<file path="src/rtl/cpu_pkg.sv">
// cpu_pkg: shared widths, ALU opcodes, stall FSM states and control struct for the 19-bit CPU
package cpu_pkg;
  localparam int DATA_W  = 19;
  localparam int REG_W   = 3;
  localparam int ALUOP_W = 4;
  localparam logic [ALUOP_W-1:0] ALU_NOP = 4'd0;
  localparam logic [ALUOP_W-1:0] ALU_ADD = 4'd1;
  localparam logic [ALUOP_W-1:0] ALU_SUB = 4'd2;
  localparam logic [ALUOP_W-1:0] ALU_AND = 4'd3;
  localparam logic [ALUOP_W-1:0] ALU_OR  = 4'd4;
  localparam logic [ALUOP_W-1:0] ALU_SLT = 4'd5;
  typedef enum logic {RUN, STALL} stall_state_t;
  typedef struct packed {
    logic memread;
    logic memwrite;
    logic regwrite;
    logic alusrc;
  } id_ex_ctrl_t;
endpackage

</file>
<file path="src/rtl/stall_watchdog.sv">
// stall_watchdog: RUN/STALL tracker with saturating consecutive-stall counter and sticky error
module stall_watchdog
  import cpu_pkg::*;
#(
  parameter int MAX_STALL = 4
)(
  input  logic clk,
  input  logic rst,
  input  logic hazard,
  input  logic flush,
  output logic stall_err
);
  localparam int CW = $clog2(MAX_STALL + 1);
  stall_state_t  r_state;
  logic [CW-1:0] r_cnt;
  logic          w_at_max;
  assign w_at_max = r_cnt == CW'(MAX_STALL);
  // flush resets tracking; each hazard bubble counts, and a hazard arriving at the limit latches the error
  always_ff @(posedge clk or posedge rst)
    if (rst) begin
      r_state   <= RUN;
      r_cnt     <= '0;
      stall_err <= 1'b0;
    end else if (flush) begin
      r_state <= RUN;
      r_cnt   <= '0;
    end else if (hazard) begin
      r_state <= STALL;
      r_cnt   <= w_at_max ? r_cnt : r_cnt + CW'(1);
      if (r_state == STALL && w_at_max) stall_err <= 1'b1;
    end else begin
      r_state <= RUN;
      r_cnt   <= '0;
    end
endmodule

</file>
<file path="src/rtl/id_ex_bubble_reg.sv">
// id_ex_bubble_reg: ID/EX pipeline register inserting NOP bubbles on hazard/flush; ID_EX_STALL_COUNT_EN adds stall_cycles
module id_ex_bubble_reg #(
  parameter int DATA_W    = cpu_pkg::DATA_W,
  parameter int REG_W     = cpu_pkg::REG_W,
  parameter int ALUOP_W   = cpu_pkg::ALUOP_W,
  parameter int MAX_STALL = 4
)(
  input  logic               clk,
  input  logic               rst,
  input  logic               hazard,
  input  logic               flush,
  input  logic               ID_valid,
  input  logic [REG_W-1:0]   ID_rs,
  input  logic [REG_W-1:0]   ID_rt,
  input  logic [REG_W-1:0]   ID_rd,
  input  logic [DATA_W-1:0]  ID_rs_data,
  input  logic [DATA_W-1:0]  ID_rt_data,
  input  logic [DATA_W-1:0]  ID_imm,
  input  logic [ALUOP_W-1:0] ID_aluop,
  input  logic               ID_memread,
  input  logic               ID_memwrite,
  input  logic               ID_regwrite,
  input  logic               ID_alusrc,
  output logic               EX_valid,
  output logic [REG_W-1:0]   EX_rs,
  output logic [REG_W-1:0]   EX_rt,
  output logic [REG_W-1:0]   EX_rd,
  output logic [DATA_W-1:0]  EX_rs_data,
  output logic [DATA_W-1:0]  EX_rt_data,
  output logic [DATA_W-1:0]  EX_imm,
  output logic [ALUOP_W-1:0] EX_aluop,
  output logic               EX_memread,
  output logic               EX_memwrite,
  output logic               EX_regwrite,
  output logic               EX_alusrc,
  output logic               bubble,
  output logic               stall_err
`ifdef ID_EX_STALL_COUNT_EN
  ,
  output logic [15:0]        stall_cycles
`endif
);
  cpu_pkg::id_ex_ctrl_t r_ctrl;
  cpu_pkg::id_ex_ctrl_t w_ctrl;
  logic                 w_load;
  logic                 w_hz_bubble;
  assign w_load      = ID_valid && !flush && !hazard;
  assign w_hz_bubble = hazard && !flush;
  assign w_ctrl      = '{memread: ID_memread, memwrite: ID_memwrite, regwrite: ID_regwrite, alusrc: ID_alusrc};
  assign EX_memread  = r_ctrl.memread;
  assign EX_memwrite = r_ctrl.memwrite;
  assign EX_regwrite = r_ctrl.regwrite;
  assign EX_alusrc   = r_ctrl.alusrc;
  // capture ID fields, or an all-zero NOP so a bubble never matches register 0 in hazard/forwarding
  always_ff @(posedge clk or posedge rst)
    if (rst) begin
      EX_valid   <= 1'b0;
      EX_rs      <= '0;
      EX_rt      <= '0;
      EX_rd      <= '0;
      EX_rs_data <= '0;
      EX_rt_data <= '0;
      EX_imm     <= '0;
      EX_aluop   <= '0;
      r_ctrl     <= '0;
      bubble     <= 1'b0;
    end else begin
      EX_valid   <= w_load;
      EX_rs      <= w_load ? ID_rs : '0;
      EX_rt      <= w_load ? ID_rt : '0;
      EX_rd      <= w_load ? ID_rd : '0;
      EX_rs_data <= w_load ? ID_rs_data : '0;
      EX_rt_data <= w_load ? ID_rt_data : '0;
      EX_imm     <= w_load ? ID_imm : '0;
      EX_aluop   <= w_load ? ID_aluop : ALUOP_W'(cpu_pkg::ALU_NOP);
      r_ctrl     <= w_load ? w_ctrl : '0;
      bubble     <= flush || hazard;
    end
  stall_watchdog #(.MAX_STALL(MAX_STALL)) u_wd (
    .clk       (clk),
    .rst       (rst),
    .hazard    (hazard),
    .flush     (flush),
    .stall_err (stall_err)
  );
`ifdef ID_EX_STALL_COUNT_EN
  // saturating tally of hazard bubbles; flush bubbles are excluded
  always_ff @(posedge clk or posedge rst)
    if (rst) stall_cycles <= '0;
    else if (w_hz_bubble && stall_cycles != 16'hFFFF) stall_cycles <= stall_cycles + 16'd1;
`endif
endmodule

</file>
<file path="config.mk">
export PLATFORM = asap7
export DESIGN_NAME = id_ex_bubble_reg
export DESIGN_NICKNAME = d
export VERILOG_FILES = /design/src/rtl/cpu_pkg.sv /design/src/rtl/stall_watchdog.sv /design/src/rtl/id_ex_bubble_reg.sv
export SDC_FILE = /design/constraint.sdc
export NUM_CORES = 1
export LEC_CHECK = 0
export BUFFER_PORTS_ARGS = -buffer_cell BUFx2_ASAP7_75t_R
export CORE_UTILIZATION = 30
export CORNER = TC
export DETAILED_ROUTE_END_ITERATION = 16
export PLACE_DENSITY_LB_ADDON = 0.1
export SYNTH_ARGS = -nofsm -noshare
export SYNTH_HDL_FRONTEND = slang
export SYNTH_SLANG_ARGS = --single-unit
</file>
<file path="constraint.sdc">
# times in ps, capacitances in fF
create_clock -name clk -period 590 [get_ports clk]
set_input_delay 118 -clock clk [delete_from_list [all_inputs] [get_ports clk]]
set_output_delay 118 -clock clk [all_outputs]
set_load 2 [all_outputs]
</file>
==> Word-level counts from Yosys, hierarchy flattened <==
Cells that the tools add are included.
{ "op_classes": {"addsub": 1, "eq_ne": 2, "muxes": 13, "bitwise": 1, "reduce_logical": 7} }
{ "op_table": {"columns": ["cell", "n"], "rows": [
  ["2-to-1 mux 19 bit", 3],
  ["2-to-1 mux 3 bit", 6],
  ["2-to-1 mux 4 bit", 2],
  ["adder 3 x 1 -> 3 bit, second input constant", 1],
  ["equality test 3 bit, second input constant", 1],
  ["logical AND 1 bit", 3],
  ["inequality test 3 bit, second input constant", 1],
  ["AND reduction 3 bit", 1],
  ["zero test 1 bit", 2],
  ["2-to-1 mux 1 bit", 2],
  ["logical OR 1 bit", 1],
  ["inverter 1 bit", 1]
]} }
{ "word_totals": {"ff_bits": 81, "elab_cells": 40} }

==> Longest topological paths before layout <==
Gate-level depths: netlist of run 1.
{ "depth": {"ltp_word": 4, "ltp_mapped": 5, "mapped_depth_nobuf": 3} }

==> Cells and area by module <==
Synthesis of run 1 repeated with hierarchy kept, for this count alone.
{ "unflattened": {"hier_cells": 267, "area_unflattened_um2": 45.052} }
{ "by_module_without_submodules": {"columns": ["mod", "instances", "cells_per_inst", "area_per_inst_um2", "seq_area_each_um2"], "rows": [
  ["id_ex_bubble_reg", 1, 247, 41.743, 28.810],
  ["stall_watchdog", 1, 20, 3.310, 1.895]
]} }

==> Worst setup path before layout of run 1 <==
OpenSTA, ideal clock, no wires.
{ "synth_timing": {"path_type": "input port to flip-flop", "startpoint": "in flush", "endpoint": "reg EX_imm[0]", "t_arrival_ps": 214.8, "required_time_ps": 571.5, "setup_slack_ps": 356.7, "cell_stages": 5, "n_path_buf": 2, "path_cell_list": "INVx2 -> AND3x4 -> BUFx12f -> BUFx12f -> AND2x4"} }
{ "synth_via": {"elab_chain_len": 4} }
{ "synth_lines": {"columns": ["item", "line", "source"], "rows": [
  ["from (decl)", "id_ex_bubble_reg.sv:11", "input logic flush,"],
  ["zero test 1 bit", null, null],
  ["logical AND 1 bit (2 in a row)", "id_ex_bubble_reg.sv:47", "assign w_load = ID_valid && !flush && !hazard;"],
  ["2-to-1 mux 19 bit", "id_ex_bubble_reg.sv:74", "EX_imm <= w_load ? ID_imm : '0;"],
  ["to (signal assigned)", "id_ex_bubble_reg.sv:74", null],
  ["to (decl)", "id_ex_bubble_reg.sv:30", "output logic [DATA_W-1:0] EX_imm,"]
]} }
Every way passes these cells.
A chain may end at the register's enable or synchronous reset.

==> Final worst setup path of run 1 <==
{ "layout_timing": {"startpoint": "reg u_wd.stall_err", "endpoint": "out stall_err"} }
{ "layout_lines": {"columns": ["item", "line", "source"], "rows": [
  ["from (decl)", "stall_watchdog.sv:11", "output logic stall_err"],
  ["from (signal assigned)", "stall_watchdog.sv:23", "stall_err <= 1'b0;"],
  ["from (signal assigned)", "stall_watchdog.sv:30", "if (r_state == STALL && w_at_max) stall_err <= 1'b1;"],
  ["to (decl)", "id_ex_bubble_reg.sv:37", "output logic stall_err"]
]} }
No word-level cell between the ends.

==> qor.yml, run 1 <==
synthesis:
  seq_area_frac_synth_pct: 65.6
  synthTopCellsByCount: "DFFASRHQNx1_ASAP7_75t_R (81), INVx1_ASAP7_75t_R (80), AND2x4_ASAP7_75t_R (50)"
  yosysWarnings: 1
  synth.ff_latch_count: 81
  cell_type_contributing_the_most_total_cell_area_after_synthesis: "DFFASRHQNx1_ASAP7_75t_R"
  synthDominantCellAreaShare_pct: 65.6
  postSynthAreaPerCell_sq_um: 0.181
  netlist_instances: 258
  ys_dominant_reg_cell: "DFFASRHQNx1_ASAP7_75t_R"
  netlist-cell-type-count: 16
  synth_area_leaders: "DFFASRHQNx1_ASAP7_75t_R (66%), AND2x4_ASAP7_75t_R (16%), INVx1_ASAP7_75t_R (7.5%)"
  post_synth_instance_area_sq_um: 46.8
  synth_most_common_cell: "DFFASRHQNx1_ASAP7_75t_R"
  synth-async-reset-ratio_pct: 100
placement:
  placed_cells: 576
  place_congestion: 0.533
  place_worst_setup_slack_ps: 257
  hpwlAfterDp_um: 690
  io_buffer_count: 155
setup_path:
  worstRegToRegCells: 2
  highest_net_fanout_along_the_worst_path: 2
  regToRegSetupSlack_ps: 429
  reg2reg_launch_point: "u_wd.r_cnt[0]$_DFFE_PP0P_"
  cp_data_required_time_ps: 472
  type_of_destination_of_the_critical_path: "output pin"
  timing.critical_path.from_type: "flop"
  worst_r2r_endpoint: "u_wd.r_cnt[1]$_DFFE_PP0P_"
  worstSetupPathType: "reg2out"
  cp_data_arrival_time_ps: 168
global_route:
  grt_pass1_wl_mm: 1.42
  via_count_of_the_first_global_routing_pass: 2988
  track_usage_pct: 5.54
  grt_max_degree: 76
  global_route.overflow_total: 0
timing:
  fmax_ghz: 3.50
  setup-tns-final_ps: 0
  setup_violations: 0
  finalClockSkew_ps: 0.389
  final.min_clock_period_ps: 286
  final_min_period_over_clock_period_pct: 48.4
  finalHoldViolations: 0
  timing.max_slew.rel_slack_pct: 36.1
  tightestPinTransition_ps: 204
  rsz_0062_raised_after_global_routing: "false"
  final-max-slew-violation-count: 0
  setup_slack_ps: 304
drt:
  initialDrtViolationCount: 109
  routed_via_density: 4.74
  postRouteWirelength_um: 903
  antenna_violating_nets_post_route: 0
  routed-via-count: 2804
  first_pass_iters: 4
  drcViolationCount: 0
  routed_wire_length_per_instance_um: 1.53
floorplan:
  floorplan.core_area_sq_um: 151
  die_h_um: 14.5
  die_area_sq_um: 210
  die_w_um: 14.5
  core.rowCount: 45
  io-pin-count: 156
  effective_utilization_at_floorplan_pct: 31.0
clock_tree:
  clkSlewWorstSetupHoldPaths_ps: 23
  cts-hold-fix-buffers: 0
  ctsResizeCount: 0
  ctsRootBufferMaster: "BUFx4_ASAP7_75t_R"
  post-cts-setup-buffer-count: 0
  clock_tree_from_tritoncts: "done"
  max-clock-path-buffers: 2
  insertion_delay_ps: 63
  clock_h_tree_levels: 3
  tritoncts_buffer_count: 9
  tritoncts_num_sinks: 81
power:
  vdd.ir_drop.worst_mv: 0.942
  leakagePower_nw: 49.0
  powerDensity_mw_per_mm2: 3850
finish:
  num_antenna_cells: 0
  fin_cells: 591
  final_net_count: 576
  layout-drive-gt1-share_pct: 50.5
  area_growth_syn_to_layout_pct: 37.8
hold_path:
  worst_hold_path_type: "reg2reg"
  min_from: "u_wd.stall_err$_DFFE_PP0P_"
  whs_endpoint: "u_wd.stall_err$_DFFE_PP0P_"
  hold_depth: 1
job:
  max-cap-violations: 0
run_status:
  run_status: "complete, no violations"
[power by group]
group / switching, mW / internal, mW / leakage [nW] / total (mW)
Clock: 0.0523 / 0.0577 / 2.41 / 0.110
Combinational: 0.0187 / 0.0172 / 34.7 / 0.0359
Sequential: 0.00147 / 0.101 / 11.9 / 0.103
Total: 0.0725 / 0.176 / 49.0 / 0.248
[worst max-delay path, cell delays in order (launching register included)]
cell                     delay, ps
DFFASRHQNx1_ASAP7_75t_R         68
INVx1_ASAP7_75t_R               14
BUFx2_ASAP7_75t_R               22
[layout by cell type (no fill, tap or decap)]
cell,instances
OAI21x1_ASAP7_75t_R,2
OR3x1_ASAP7_75t_R,3
XOR2x2_ASAP7_75t_R,1
BUFx8_ASAP7_75t_R,4
INVx1_ASAP7_75t_R,79
DFFASRHQNx1_ASAP7_75t_R,81
AND2x2_ASAP7_75t_R,25
INVx3_ASAP7_75t_R,1
BUFx4_ASAP7_75t_R,9
BUFx3_ASAP7_75t_R,1
AND3x4_ASAP7_75t_R,1
OR2x2_ASAP7_75t_R,1
AND3x1_ASAP7_75t_R,2
BUFx10_ASAP7_75t_R,1
TIEHIx1_ASAP7_75t_R,81
OA211x2_ASAP7_75t_R,1
BUFx2_ASAP7_75t_R,155
INVx2_ASAP7_75t_R,3
AND2x4_ASAP7_75t_R,50
[sequential cells by signal, summed over array words and instances (netlist names)]
register	cells
u_wd.stall_err	1
bubble	1
u_wd.r_state	1
EX_aluop	4
EX_imm	19
EX_valid	1
u_wd.r_cnt	3
EX_rs	3
EX_memwrite	1
EX_rt	3
EX_rd	3
EX_alusrc	1
EX_rt_data	19
EX_memread	1
EX_rs_data	19
EX_regwrite	1
[worst max-delay path by stage]
stage                                 end                       start  slack (ps)
floorplan           EX_aluop[0]$_DFF_PP0_                         rst         260
global placement     EX_imm[18]$_DFF_PP0_                       flush         263
detailed placement  EX_aluop[3]$_DFF_PP0_                       flush         257
CTS                             stall_err  u_wd.stall_err$_DFFE_PP0P_         301
global route                    stall_err  u_wd.stall_err$_DFFE_PP0P_         294
finish                          stall_err  u_wd.stall_err$_DFFE_PP0P_         304
[per-layer routing]
layer	vias to the layer above	routed length (um)	track usage [%]
M1	1092	-	-
M2	1428	299	10.2
M3	189	409	10.3
M4	95	105	3.19
M5	0	88	3.93
M6	0	0	0
M7	-	0	0
[through the flow]
stage	power [mW]	utilization [%]	hold WS (ps)	area (sq um)
2_1_floorplan	0.127	-	53.5	50.3
3_3_place_gp	0.142	41.5	56.3	62.6
3_5_place_dp	0.142	41.5	56.2	62.6
4_1_cts	0.252	42.7	55.5	64.5
5_1_grt	0.260	42.7	57.2	64.5
6_report	0.248	42.7	55.3	64.5
[area by class of cell]
| type | instances | area (sq um) |
|---|---|---|
| Clock inverter | 1 | 0.0729 |
| Timing Repair Buffer | 156 | 11.4 |
| Inverter | 82 | 3.63 |
| Tie cell | 81 | 3.54 |
| Multi-Input combinational cell | 86 | 10.7 |
| Fill cell | 807 | 86.4 |
| Sequential cell | 81 | 30.7 |
| Clock buffer | 14 | 1.82 |
| Tap cell | 90 | 2.62 |
[kinds of logic after synthesis]
family                 Yosys count  synth area share, %
buffers and inverters           90                 11.4
AO/OA/AOI/OAI                    3                0.747
AND/OR/NAND/NOR                 82                 21.8
other                            1               0.0934
flip-flops                      81                 65.6
XOR/XNOR                         1                0.343
No activity file was read; power rests on OpenSTA's default activity.
==> inputs of run 2 (changes only) <==
ABC_AREA = 1   (was default)
clock period = 270 ps   (was 590 ps; I/O delays follow)
==> run 2 against run 1 <==
Effect of this change:
- register-to-register slack worse by 310 ps
- count of clock-buffer cells in the layout is 2 higher
- critical endpoint unchanged
- power is 130% higher
- routed wire length is 20% higher
- die area is 0.54% lower
- flip-flop and latch count stayed put
- largest cell class unchanged
- synthesized cell count is 7.4% higher
==> qor.yml, run 2 <==
run_status:
  run_status: "complete, no violations"
global_route:
  via_count_of_the_first_global_routing_pass: 3299  # +10%
  grt_pass1_wl_mm: 1.67  # +17%
  grt_max_degree: 82  # +7.9%
  track_usage_pct: 6.46  # +0.92 points
  global_route.overflow_total: 0  # unchanged
synthesis:
  synth_most_common_cell: "INVx1_ASAP7_75t_R"
  seq_area_frac_synth_pct: 66.0  # +0.41 points
  synth_area_leaders: "DFFASRHQNx1_ASAP7_75t_R (66%), AND4x2_ASAP7_75t_R (10%), INVx1_ASAP7_75t_R (7.7%)"
  synthTopCellsByCount: "INVx1_ASAP7_75t_R (82), DFFASRHQNx1_ASAP7_75t_R (81), AND4x2_ASAP7_75t_R (40)"
  postSynthAreaPerCell_sq_um: 0.168  # -7.4%
  synth.ff_latch_count: 81  # unchanged
  netlist-cell-type-count: 19  # +3
  ys_dominant_reg_cell: "DFFASRHQNx1_ASAP7_75t_R"
  yosysWarnings: 1  # unchanged
  netlist_instances: 277  # +7.4%
  synth-async-reset-ratio_pct: 100  # unchanged
  post_synth_instance_area_sq_um: 46.5  # -0.62%
  cell_type_contributing_the_most_total_cell_area_after_synthesis: "DFFASRHQNx1_ASAP7_75t_R"
  synthDominantCellAreaShare_pct: 66.0  # +0.41 points
timing:
  final.min_clock_period_ps: 221
  timing.max_slew.rel_slack_pct: 49.4  # +13 points
  final_min_period_over_clock_period_pct: 82.0
  setup-tns-final_ps: 0  # unchanged
  finalHoldViolations: 0  # unchanged
  finalClockSkew_ps: 0.381  # -0.00775 ps
  rsz_0062_raised_after_global_routing: "false"
  fin_hold_ws_ps: 4.73  # -50.6 ps
  tightestPinTransition_ps: 162  # -42.6 ps
  final-max-slew-violation-count: 0  # unchanged
  fmax_ghz: 4.52
  setup_violations: 0  # unchanged
drt:
  initialDrtViolationCount: 73  # -33%
  antenna_violating_nets_post_route: 0  # unchanged
  routed_via_density: 5.58  # +18%
  first_pass_iters: 3  # -1
  drcViolationCount: 0  # unchanged
  postRouteWirelength_mm: 1.09  # +20%
  routed-via-count: 3545  # +26%
  routed_wire_length_per_instance_um: 1.71  # +12%
finish:
  multi_input_area_sq_um: 9.67  # -9.8%
  final_net_count: 619  # +7.5%
  area_growth_syn_to_layout_pct: 44.1
  final_common_cell: "BUFx2_ASAP7_75t_R"
  layout-drive-gt1-share_pct: 47.0  # -3.5 points
  fin_cells: 635  # +7.4%
  num_antenna_cells: 0  # unchanged
  ff_latch_area_sq_um: 30.7  # unchanged
  filler_cell_count: 840  # +4.1%
  reg_top3: "EX_imm x19, EX_rs_data x19, EX_rt_data x19"
  most-common-layout-cells: "BUFx2_ASAP7_75t_R (191), DFFASRHQNx1_ASAP7_75t_R (81), TIEHIx1_ASAP7_75t_R (81), INVx1_ASAP7_75t_R (81), AND4x2_ASAP7_75t_R (40)"
clock_tree:
  insertion_delay_ps: 63  # about the same
  tritoncts_num_sinks: 81  # unchanged
  tritoncts_buffer_count: 9  # unchanged
  ctsResizeCount: 0  # unchanged
  clock_tree_from_tritoncts: "done"
  post-cts-setup-buffer-count: 0  # unchanged
  max-clock-path-buffers: 2  # unchanged
  clock_h_tree_levels: 3  # unchanged
  ctsRootBufferMaster: "BUFx4_ASAP7_75t_R"
  cts-hold-fix-buffers: 0  # unchanged
  clkSlewWorstSetupHoldPaths_ps: 24  # about the same
hold_path:
  worst_hold_path_type: "in2reg"
floorplan:
  die_w_um: 14.5  # -0.27%
  effective_utilization_at_floorplan_pct: 30.8  # -0.19 points
  die_area_sq_um: 209  # -0.54%
  floorplan.core_area_sq_um: 151  # unchanged
  die_h_um: 14.5  # -0.27%
  core.rowCount: 45  # unchanged
  io-pin-count: 156  # unchanged
setup_path:
  cp_data_arrival_time_ps: 167  # about the same
  type_of_destination_of_the_critical_path: "output pin"
  timing.critical_path.from_type: "flop"
  highest_net_fanout_along_the_worst_path: 2  # unchanged
  worstSetupPathType: "reg2out"
  cp_data_required_time_ps: 216  # -256 ps
power:
  vdd.ir_drop.worst_mv: 1.92  # +100%
  leakagePower_nw: 44.5  # -9.2%
  powerDensity_mw_per_mm2: 8590  # +120%
job:
  max-cap-violations: 0  # unchanged
placement:
  hpwlAfterDp_um: 761  # +10%
  place_congestion: 0.526  # -1.2%
  io_buffer_count: 155  # unchanged
  placed_cells: 584  # +1.4%
## run 2: final timing paths
check	startpoint	endpoint	slack, ps	cells after the start
max reg2reg	u_wd.r_cnt[1]$_DFFE_PP0P_	u_wd.r_cnt[2]$_DFFE_PP0P_	117	3
min in group asynchronous	rst	EX_imm[16]$_DFF_PP0_	16	3
max	u_wd.stall_err$_DFFE_PP0P_	stall_err	49	2
min	ID_rs[2]	EX_rs[2]$_DFF_PP0_	5	2
max in group asynchronous	rst	EX_rt_data[1]$_DFF_PP0_	199	3
min reg2reg	u_wd.stall_err$_DFFE_PP0P_	u_wd.stall_err$_DFFE_PP0P_	56	1
## run 2: worst max-delay path: stages, from the launching register on
cell	delay [ps]
DFFASRHQNx1_ASAP7_75t_R	69
INVx1_ASAP7_75t_R	14
BUFx2_ASAP7_75t_R	22
## run 2: cell type report
type                       instances  area share, %
timing repair buffer             196           21.9
tie                               81           5.28
clock buffer                      16           3.13
multi-input combinational         87           14.4
tap                               90           3.91
inverter                          84           5.59
sequential                        81           45.8
## run 2: cell families after synthesis
family,after synthesis,share of synthesized area (%)
other cells,1,0.0940
compound gates,4,1.13
flops,81,66.0
buf+inv,108,13.1
simple gates,83,19.6
## run 2: power by group
| part | switching [mW] | leakage, nW | internal, mW |
|---|---|---|---|
| Sequential | 0.00335 | 11.9 | 0.221 |
| Clock | 0.115 | 2.71 | 0.143 |
| Combinational | 0.0525 | 29.9 | 0.0410 |
## run 2: routing by layer
metal / share of wire [%] / vias up / global-route usage [%] / routed length (um)
M1: - / 1327 / - / -
M2: 36 / 1860 / 13.2 / 386
M3: 45 / 249 / 11.8 / 492
M4: 10 / 107 / 2.92 / 113
M5: 8.6 / 2 / 4.24 / 93
M6: 0 / 0 / 0 / 0
M7: 0 / - / 0 / 0
## run 2: through the flow
| step | power [mW] | worst slack, ps | utilization, % | area (sq um) |
|---|---|---|---|---|
| floorplan | 0.285 | 4.39 | - | 50.0 |
| global placement | 0.317 | 54.2 | 41.4 | 62.4 |
| detailed placement | 0.317 | 52.5 | 41.4 | 62.4 |
| CTS | 0.575 | 44.5 | 42.7 | 64.5 |
| global route | 0.600 | 39.5 | 44.4 | 67.1 |
| finish | 0.576 | 48.7 | 44.4 | 67.1 |
